<file path="src/rtl/uart_rx.sv">
// uart_rx: oversampling UART receiver, LSB first, one start and one stop bit.
// Define UART_RX_PARITY_EN to insert an even parity bit between data and stop.
module uart_rx #(
  parameter int CLKS_PER_BIT = 868,
  parameter int DATA_BITS    = 8
) (
  input  logic                 clk,
  input  logic                 rst,
  input  logic                 rx,
  output logic [DATA_BITS-1:0] data,
  output logic                 valid,
  output logic                 frame_err,
  output logic                 parity_err,
  output logic                 busy
);

  localparam int CW = $clog2(CLKS_PER_BIT);
  localparam int BW = $clog2(DATA_BITS);
  localparam logic [CW-1:0] BIT_LAST  = CW'(CLKS_PER_BIT - 1);
  localparam logic [CW-1:0] HALF_LAST = CW'(CLKS_PER_BIT / 2 - 1);
  localparam logic [BW-1:0] DATA_LAST = BW'(DATA_BITS - 1);

  typedef enum logic [2:0] {
    IDLE,
    START,
    DATA,
    PARITY,
    STOP,
    WAIT_HIGH
  } stateType;

  stateType               state;
  stateType               stateNext;
  logic                   rxMeta;
  logic                   rxs;
  logic [CW-1:0]          baudCnt;
  logic [CW-1:0]          baudCntNext;
  logic [BW-1:0]          bitCnt;
  logic [BW-1:0]          bitCntNext;
  logic [DATA_BITS-1:0]   shiftReg;
  logic [DATA_BITS-1:0]   shiftRegNext;
  logic [DATA_BITS-1:0]   dataNext;
  logic                   validNext;
  logic                   frameErrNext;
`ifdef UART_RX_PARITY_EN
  logic                   parityBad;
  logic                   parityBadNext;
  logic                   parityErrNext;
`endif

  assign busy = (state != IDLE);

  // Two-flop synchronizer; idles high so reset never fakes a start bit.
  always_ff @(posedge clk) begin
    if (!rst) begin
      rxMeta <= 1'b1;
      rxs    <= 1'b1;
    end else begin
      rxMeta <= rx;
      rxs    <= rxMeta;
    end
  end

  always_ff @(posedge clk) begin
    if (!rst) begin
      state     <= IDLE;
      baudCnt   <= '0;
      bitCnt    <= '0;
      shiftReg  <= '0;
      data      <= '0;
      valid     <= 1'b0;
      frame_err <= 1'b0;
`ifdef UART_RX_PARITY_EN
      parityBad  <= 1'b0;
      parity_err <= 1'b0;
`endif
    end else begin
      state     <= stateNext;
      baudCnt   <= baudCntNext;
      bitCnt    <= bitCntNext;
      shiftReg  <= shiftRegNext;
      data      <= dataNext;
      valid     <= validNext;
      frame_err <= frameErrNext;
`ifdef UART_RX_PARITY_EN
      parityBad  <= parityBadNext;
      parity_err <= parityErrNext;
`endif
    end
  end

`ifndef UART_RX_PARITY_EN
  assign parity_err = 1'b0;
`endif

  // Each sample point is where baudCnt wraps; the counter restarts on every sample.
  always_comb begin
    stateNext    = state;
    baudCntNext  = baudCnt;
    bitCntNext   = bitCnt;
    shiftRegNext = shiftReg;
    dataNext     = data;
    validNext    = 1'b0;
    frameErrNext = 1'b0;
`ifdef UART_RX_PARITY_EN
    parityBadNext = parityBad;
    parityErrNext = 1'b0;
`endif

    case (state)
      IDLE: begin
        baudCntNext = '0;
        bitCntNext  = '0;
        if (!rxs) begin
          stateNext = START;
        end
      end

      START: begin
        if (baudCnt == HALF_LAST) begin
          baudCntNext = '0;
          stateNext   = rxs ? IDLE : DATA;
        end else begin
          baudCntNext = baudCnt + CW'(1);
        end
      end

      DATA: begin
        if (baudCnt == BIT_LAST) begin
          baudCntNext  = '0;
          shiftRegNext = {rxs, shiftReg[DATA_BITS-1:1]};
          bitCntNext   = bitCnt + BW'(1);
          if (bitCnt == DATA_LAST) begin
`ifdef UART_RX_PARITY_EN
            stateNext = PARITY;
`else
            stateNext = STOP;
`endif
          end
        end else begin
          baudCntNext = baudCnt + CW'(1);
        end
      end

`ifdef UART_RX_PARITY_EN
      PARITY: begin
        if (baudCnt == BIT_LAST) begin
          baudCntNext   = '0;
          parityBadNext = (rxs != ^shiftReg);
          stateNext     = STOP;
        end else begin
          baudCntNext = baudCnt + CW'(1);
        end
      end
`endif

      // Leaving STOP at mid-bit lets a start bit right after the stop bit be seen.
      STOP: begin
        if (baudCnt == BIT_LAST) begin
          baudCntNext = '0;
          if (rxs) begin
            stateNext = IDLE;
`ifdef UART_RX_PARITY_EN
            if (parityBad) begin
              parityErrNext = 1'b1;
            end else begin
              validNext = 1'b1;
              dataNext  = shiftReg;
            end
`else
            validNext = 1'b1;
            dataNext  = shiftReg;
`endif
          end else begin
            stateNext    = WAIT_HIGH;
            frameErrNext = 1'b1;
          end
        end else begin
          baudCntNext = baudCnt + CW'(1);
        end
      end

      WAIT_HIGH: begin
        if (rxs) begin
          stateNext = IDLE;
        end
      end

      default: begin
        stateNext = IDLE;
      end
    endcase
  end

endmodule

</file>
<file path="config.mk">
export PLATFORM = ihp-sg13g2
export DESIGN_NAME = uart_rx
export DESIGN_NICKNAME = d
export VERILOG_FILES = /design/src/rtl/uart_rx.sv
export SDC_FILE = /design/constraint.sdc
export NUM_CORES = 1
export LEC_CHECK = 0
export ABC_AREA = 1
export BUFFER_PORTS_ARGS = -buffer_cell sg13g2_buf_2
export CORE_MARGIN = 20
export CORE_UTILIZATION = 40
export CTS_CLUSTER_SIZE = 4
export DETAILED_ROUTE_END_ITERATION = 16
export GPL_TIMING_DRIVEN = 0
export PLACE_DENSITY_LB_ADDON = 0.08
export SLEW_MARGIN = 25
export SYNTH_ARGS = -nofsm -noshare
export SYNTH_HDL_FRONTEND = slang
export SYNTH_SLANG_ARGS = --single-unit
</file>
<file path="constraint.sdc">
create_clock -name clk -period 1.6 [get_ports clk]
set_clock_uncertainty 0.1 [all_clocks]
set_input_delay 0.24 -clock clk [delete_from_list [all_inputs] [get_ports clk]]
set_output_delay 0.24 -clock clk [all_outputs]
set_load 0.02 [all_outputs]
</file>
==> results.txt, run 1 <==
Max-fanout violation count - 0
Max-cap violations - 0
WL Metal4 - 37 um
Post-synthesis cell type count - 24
CTS H-Tree Depth - 3
N_diodes - 0
# setup viols final - 0
Most frequent cells in the layout - nor2_1 (49), nand2_1 (40), tiehi (36), dfrbpq_1 (35), inv_1 (21)
Die Wd - 133 um
Critical Path RT - 1.61 ns
Via density - 4.99
Tap Count - 0
P_leak - 262 nW
Crit path max fanout - 8
Crit-path slowest cell - dfrbpq_1
Overall power - 2.36 mW
Worst setup path class - register to register
Final hold slack - 0.0738 ns
Final hold vios - 0
Clock root buffer - buf_4
First-pass GRT wire length - 8.88 mm
Io pins - 15
Tot GR Track Use - 0.0467
Commonest non-fill, non-tap cell in the layout - nor2_1
DRC violations left - 0
CP arrival - 1.47 ns
YS warnings - 1
Mapped Area - 3440 sq um
Period utilization - 0.912
Wire length on Metal3 - 2.59 mm
Antenna viol nets, final - 0
Starting DRT DRC Count - 54
Setup TNS - 0 ns
Core area - 8010 sq um
Die area - 17600 sq um
Worst path cell trace - nand2_2 -> nor2_2 -> nand3_1 -> inv_4 -> buf_2 -> nand3b_1 -> buf_4 -> buf_8 -> buf_2 -> nand2b_2 -> nand2_1 -> nor2_1
Reg area - 1770 sq um
Synth-to-layout area growth - 17.4%
Fmax - 686 MHz
Vias in the first global route - 1518
DR vias - 1521
Clock slew at reported path FFs - 0.04 ns
Number of synthesized register bits - 36
Yosys top cell area share - 0.512
Min Tclk post-route - 1.46 ns
IO Port Bufs - 13
Placement Rows - 23
Avg Cell Area, Syn - 14.6 sq um
WL per Instance - 17.7 um
CP max stage delay - 0.22 ns
Sequential cell area fraction in the yosys report - 0.512
Share of cells above drive strength 1 - 0.164
Clk Latency, worst-skew pair - 0.23 ns
Area contributors post-synth - dfrbpq_1 (51%), nor2_1 (10%), nand2_1 (8.6%)
Hold Path Class - input pin to register
P per Cell Area - 585 nW/um^2
Vert. Die Dim - 133 um
Hpwl dp - 4.12 mm
Initial antenna violation count - 0
Fillcell total - 489
Metal2 wire length - 2.77 mm
Critical Path End Type - register
RD Place Congestion - 0.472
Final #Nets - 306
Slew HR - 0.912
Area of the multi-input gates - 1410 sq um
Max VDD drop - 3.94 mV
Pins over their slew limit - 0
Nature of the critical path startpoint - register
TritonCTS Buffers - 9
Status - finished, final reports clean
Initial cell density of the core - 0.430
# clock sinks - 36
CTS Buffer Depth - 2
RSZ-0062 raised after global routing - false
Cell taking the most area after synthesis - dfrbpq_1
CTS tree - done
Least-Margin Pin Slew - 0.220 ns
Mapped Cells - 235
Post-Route WL - 5.40 mm
Largest net degree at the start of global routing - 9
Most used cell, CP - buf_2
Drt first pass iters - 4
Congestion Overflow GR - 0
routing by layer:
metal | share of wire | vias to the layer above | global-route usage
Metal5 | 0 | - | 0
Metal4 | 0.0069 | 0 | 0
Metal3 | 0.48 | 12 | 0.0819
Metal2 | 0.51 | 641 | 0.108
Metal1 | - | 868 | -
sequential cells by signal, indices dropped and copies added, names as in the netlist:
register / count
baudCnt: 10
data: 8
shiftReg: 8
bitCnt: 3
state: 3
frame_err: 1
rxMeta: 1
rxs: 1
valid: 1
critical path: cells and delay by family (launching register included):
kind                   cells  cell delay (ns)
and+or+nand+nor            7             0.54
buffers and inverters      5             0.49
DFF                        1             0.22
stage by stage:
stage                util  instance area [sq um]  instances  setup WS (ns)
floorplan               -                   3700        270          0.471
global placement    0.476                   3810        283          0.300
detailed placement  0.483                   3870        291       -0.00309
CTS                 0.503                   4030        305        0.00576
global route        0.505                   4040        305       0.000401
finish              0.505                   4040        305          0.141
timing repair:
| action | 4_1_cts | 5_1_grt |
|---|---|---|
| endpoints found under the setup margin | 2 | 17 |
| setup buffers | 1 | 0 |
| gates resized for setup | 0 | 5 |
| pin swaps | 1 | 1 |
| hold buffers | 0 | 0 |
kinds of logic after synthesis:
| group | after synthesis | synth area share |
|---|---|---|
| and+or+nand+nor | 146 | 0.352 |
| xor gates and xnor gates | 1 | 0.00422 |
| AOI/OAI and AO/OA | 20 | 0.0527 |
| DFF | 36 | 0.512 |
| buffers and inverters | 30 | 0.0749 |
| other | 2 | 0.00422 |
power by group:
part	switching, mW	internal [mW]
combinational	0.389	0.235
clock	0.212	0.213
sequential	0.0297	1.28
layout make-up:
class,count,share of cell area
sequential,36,0.437
multi-input combinational,167,0.349
tie,37,0.0664
timing repair buffer,22,0.0467
inverter,23,0.0355
clock buffer,9,0.0323
buffer,7,0.0283
clock inverter,4,0.00539
final timing paths:
| kind | startpoint | to | slack (ns) | depth (start not counted) |
|---|---|---|---|---|
| hold reg to reg | rxMeta | rxs | 0.18 | 1 |
| setup reg to reg | baudCnt[0] | data[7] | 0.14 | 12 |
| hold / removal | rx | rxMeta | 0.07 | 2 |
| setup / recovery | baudCnt[0] | data[7] | 0.14 | 12 |
cells in the mapped netlist, drive strengths merged:
library cell	count
o21ai	5
nor2b	7
nor2	53
dfrbpq	36
nand2b	12
a21oi	15
buf	7
tielo	1
xor2	1
tiehi	1
nand3b	1
nor4	1
nand2	45
nand3	12
nor3	15
inv	23
Note: power is estimated with default switching activity, not from simulation.
==> run 2: changes to the inputs <==
clock period = 1.41 ns   (was 1.6 ns; I/O delays follow)
==> results.txt, run 2 (synthesized netlist as in run 1, its figures left out) <==
Max-fanout violation count - 0
Overall power - 2.72 mW
CTS H-Tree Depth - 3
Drt first pass iters - 4
CP max stage delay - 0.21 ns
Tot GR Track Use - 0.0468
Pins over their slew limit - 0
Share of cells above drive strength 1 - 0.193
RD Place Congestion - 0.472
CTS tree - done
CP arrival - 1.32 ns
Die area - 17600 sq um
Least-Margin Pin Slew - 0.220 ns
Nature of the critical path startpoint - register
Starting DRT DRC Count - 56
Worst path cell trace - inv_4 -> nor3_2 -> buf_8 -> inv_2 -> nand3_1 -> buf_8 -> buf_4 -> nand3_1 -> xor2_1 -> nor2_2
Initial antenna violation count - 0
Max-cap violations - 0
Min Tclk post-route - 1.31 ns
Design area - 4150 sq um
WL per Instance - 17.5 um
Commonest non-fill, non-tap cell in the layout - nor2_1
Cells after DPL - 291
TritonCTS Buffers - 9
WP buf/inv - 5
Largest delay share family, worst path - buffers and inverters
Synth-to-layout area growth - 20.7%
Status - finished, final reports clean
Initial cell density of the core - 0.430
Setup TNS - 0 ns
DRC violations left - 0
Pre-CTS setup slack - -0.193 ns
Final #Nets - 312
Largest net degree at the start of global routing - 9
Clock root buffer - buf_4
CTS Hold Bufs - 0
Slew HR - 0.912
P_leak - 255 nW
Hold Path Class - input pin to register
Fin cells - 311
Final hold vios - 0
Max reg flops - 10
Final core utilization - 0.519
Vias in the first global route - 1524
Post-Route WL - 5.45 mm
Worst setup path class - register to register
# clock sinks - 36
Critical Path RT - 1.42 ns
Vert. Die Dim - 133 um
Core area - 8010 sq um
Crit path max fanout - 8
Placement Cell Area - 3870 sq um
Critical Path End Type - register
Max VDD drop - 4.82 mV
Placement Rows - 23
Tap Count - 0
Die Wd - 133 um
Io pins - 15
DR vias - 1524
Fmax - 763 MHz
Crit-path slowest cell - dfrbpq_1
Most flops, register - baudCnt
Final worst slack - 0.100 ns
Clk Latency, worst-skew pair - 0.23 ns
CTS Buffer Depth - 2
Via density - 4.90
N_diodes - 0
First-pass GRT wire length - 8.91 mm
P per Cell Area - 656 nW/um^2
Final hold slack - 0.0462 ns
# setup viols final - 0
Clock slew at reported path FFs - 0.04 ns
Most frequent cells in the layout - nor2_1 (48), nand2_1 (40), tiehi (36), dfrbpq_1 (29), inv_1 (21)
RSZ-0062 raised after global routing - false
IO Port Bufs - 13
Congestion Overflow GR - 0
Period utilization - 0.929
Antenna viol nets, final - 0
Largest regs - baudCnt (10), data (8), shiftReg (8)
Hpwl dp - 4.12 mm
-- run 2: metal layers --
layer   part of all wire  global-route usage  up-vias  wire length, um
Metal5                 0                   0        -                0
Metal4            0.0064                   0        0               35
Metal3              0.47              0.0821       14             2570
Metal2              0.52               0.108      628             2840
Metal1                 -                   -      882                -
-- run 2: final cells by class --
cell class,instances,area [sq um]
sequential,36,1780
timing repair buffer,28,287
multi-input combinational,167,1410
fill,488,3860
buffer,7,114
tie,37,269
clock inverter,4,21.8
inverter,23,143
clock buffer,9,131
-- run 2: report_power, final --
part	switching, mW	total (mW)	internal, mW
Sequential	0.0341	1.50	1.46
Combinational	0.443	0.749	0.306
Clock	0.238	0.480	0.242
-- run 2: final timing paths --
| check | startpoint | endpoint | slack, ns | cells after the start |
|---|---|---|---|---|
| worst max-delay path | state[1] | baudCnt[9] | 0.1 | 10 |
| worst max register to register | state[1] | baudCnt[9] | 0.1 | 10 |
| worst min register to register | rxMeta | rxs | 0.17 | 1 |
| worst min-delay path | rx | rxMeta | 0.05 | 2 |
-- run 2: what timing repair did --
action | in CTS | in global routing
gates resized for setup | 10 | 12
pin swaps | 1 | 3
endpoints found under the setup margin | 20 | 23
setup buffers | 2 | 5
==> run 3: changes to the inputs <==
==> constraint.sdc (replaced) <==
create_clock -name clk -period 1.1 [get_ports clk]
set_clock_uncertainty 0.1 [all_clocks]
set_input_delay 0.055 -clock clk [delete_from_list [all_inputs] [get_ports clk]]
set_output_delay 0.055 -clock clk [all_outputs]
set_load 0.02 [all_outputs]
==> results.txt, run 3 (synthesized netlist as in run 1, its figures left out) <==
Nature of the critical path startpoint - register
Area of the multi-input gates - 1650 sq um
Io pins - 15
Final worst slack - -0.147 ns
Max VDD drop - 12.8 mV
CTS H-Tree Depth - 3
Metal3 Use GR - 0.0901
Vias in the first global route - 1775
Via density - 5.16
# clock sinks - 36
P_leak - 223 nW
Commonest non-fill, non-tap cell in the layout - tiehi
Min Tclk post-route - 1.25 ns
# setup viols final - 31
Crit-path slowest cell - dfrbpq_2
Tap Count - 0
Tot GR Track Use - 0.0537
Critical Path RT - 1.11 ns
Slew HR - 0.906
Placement Cell Area - 3890 sq um
Fmax - 802 MHz
Starting DRT DRC Count - 93
Post-Route WL - 6.99 mm
Vert. Die Dim - 133 um
Synth-to-layout area growth - 43.6%
Antenna viol nets, final - 0
Die Wd - 133 um
Metal2 GRT Util - 0.129
CP arrival - 1.25 ns
WL per Instance - 20.0 um
Most frequent cells in the layout - tiehi (36), buf_1 (32), nand2_1 (29), nor2_1 (28)
Largest net degree at the start of global routing - 9
Final #Nets - 348
Clk Latency, worst-skew pair - 0.22 ns
Crit path max fanout - 8
Largest regs - baudCnt (10), data (8), shiftReg (8)
Congestion Overflow GR - 0
IO Port Bufs - 13
Clock root buffer - buf_4
Period utilization - 1.13
Metal4 Resource Use GR - 0
RD Place Congestion - 0.473
Max-fanout violation count - 0
CTS tree - done
Most flops, register - baudCnt
Max reg flops - 10
Placement Rows - 23
Hold Path Class - register to register
Critical Path End Type - register
Final hold vios - 0
CTS Buffer Depth - 2
Core area - 8010 sq um
TritonCTS Buffers - 9
First-pass GRT wire length - 10.4 mm
Share of cells above drive strength 1 - 0.380
Reg area - 1780 sq um
Final hold slack - 0.180 ns
P per Cell Area - 813 nW/um^2
Hpwl dp - 4.26 mm
Pre-CTS setup slack - -0.511 ns
Die area - 17600 sq um
Clock slew at reported path FFs - 0.04 ns
Worst setup path class - register to register
CP max stage delay - 0.21 ns
Initial antenna violation count - 0
Fillcell total - 425
Worst path cell trace - inv_4 -> nand2_2 -> nor2_2 -> nand3_1 -> buf_4 -> inv_8 -> nand3b_1 -> buf_4 -> buf_8 -> buf_16 -> nand2b_2 -> nand2_2 -> nor2_2
Max-cap violations - 0
Least-Margin Pin Slew - 0.236 ns
Pins over their slew limit - 0
N_diodes - 0
Top Usage Layer GRT - Metal2
RSZ-0062 raised after global routing - true
Initial cell density of the core - 0.430
DR vias - 1807
DRC violations left - 0
Design area - 4940 sq um
Drt first pass iters - 4
Status - complete, but fails checks
Failing checks - negative setup slack
==> run 3: changes by cell type in the layout (fill, tap and decap cells not counted), moves of 4 or more <==
cell,delta
a21oi_1,-7
a21oi_2,+7
buf_1,+21
buf_2,+9
buf_8,+4
dfrbpq_1,-4
dfrbpq_2,+4
nand2_1,-11
nand2_2,+11
nor2_1,-20
nor2_2,+20
nor3_1,-11
nor3_2,+11
==> run 3: layout make-up <==
class | instances | area share
buffer | 6 | 0.0202
clock buffer | 12 | 0.0308
clock inverter | 4 | 0.00440
inverter | 23 | 0.0382
multi-input combinational | 167 | 0.334
sequential | 36 | 0.361
tie | 37 | 0.0543
timing repair buffer | 65 | 0.157
==> run 3: timing repair <==
item,4_1_cts,5_1_grt
setup buffers,33,13
cloned,0,0
pin swaps,29,26
resized for setup,66,43
hold buffers,3,0
hold endpoints to repair,5,0
endpoints found under the setup margin,32,33
==> run 3: through the flow <==
step	utilization	TNS (ns)	std cells	total power [mW]
after detailed placement	0.485	-11.09	291	2.85
final	0.617	-2.77	350	4.02
after global routing	0.617	-5.21	350	4.21
after CTS	0.586	-2.65	342	3.84
after floorplan	-	-0.0234	270	2.62
after global placement	0.478	-4.85	283	2.83
==> run 3: final timing paths <==
| check | startpoint | endpoint | slack [ns] | depth (start not counted) |
|---|---|---|---|---|
| worst max-delay path | baudCnt[4] | data[4] | -0.15 | 13 |
| worst min-delay path | rxMeta | rxs | 0.18 | 1 |
| worst max register to register | baudCnt[4] | data[4] | -0.15 | 13 |
| worst min register to register | rxMeta | rxs | 0.18 | 1 |
==> run 3: worst max-delay path, delay by kind of cell, from the launching register on <==
kind                   cells  cell delay, ns
AND/OR/NAND/NOR            7            0.40
flip-flops                 1            0.21
buffers and inverters      6            0.42
==> run 3: power breakdown <==
part           total (mW)  switching (mW)  internal, mW
clock network       0.660           0.318         0.341
registers            1.93          0.0485          1.88
logic                1.43           0.806         0.622
total                4.02            1.17          2.84
==> run 3: per-layer routing <==
layer,vias up,wire length [um]
Metal1,952,-
Metal3,61,3080
Metal4,2,403
Metal2,792,3500
Metal5,-,3
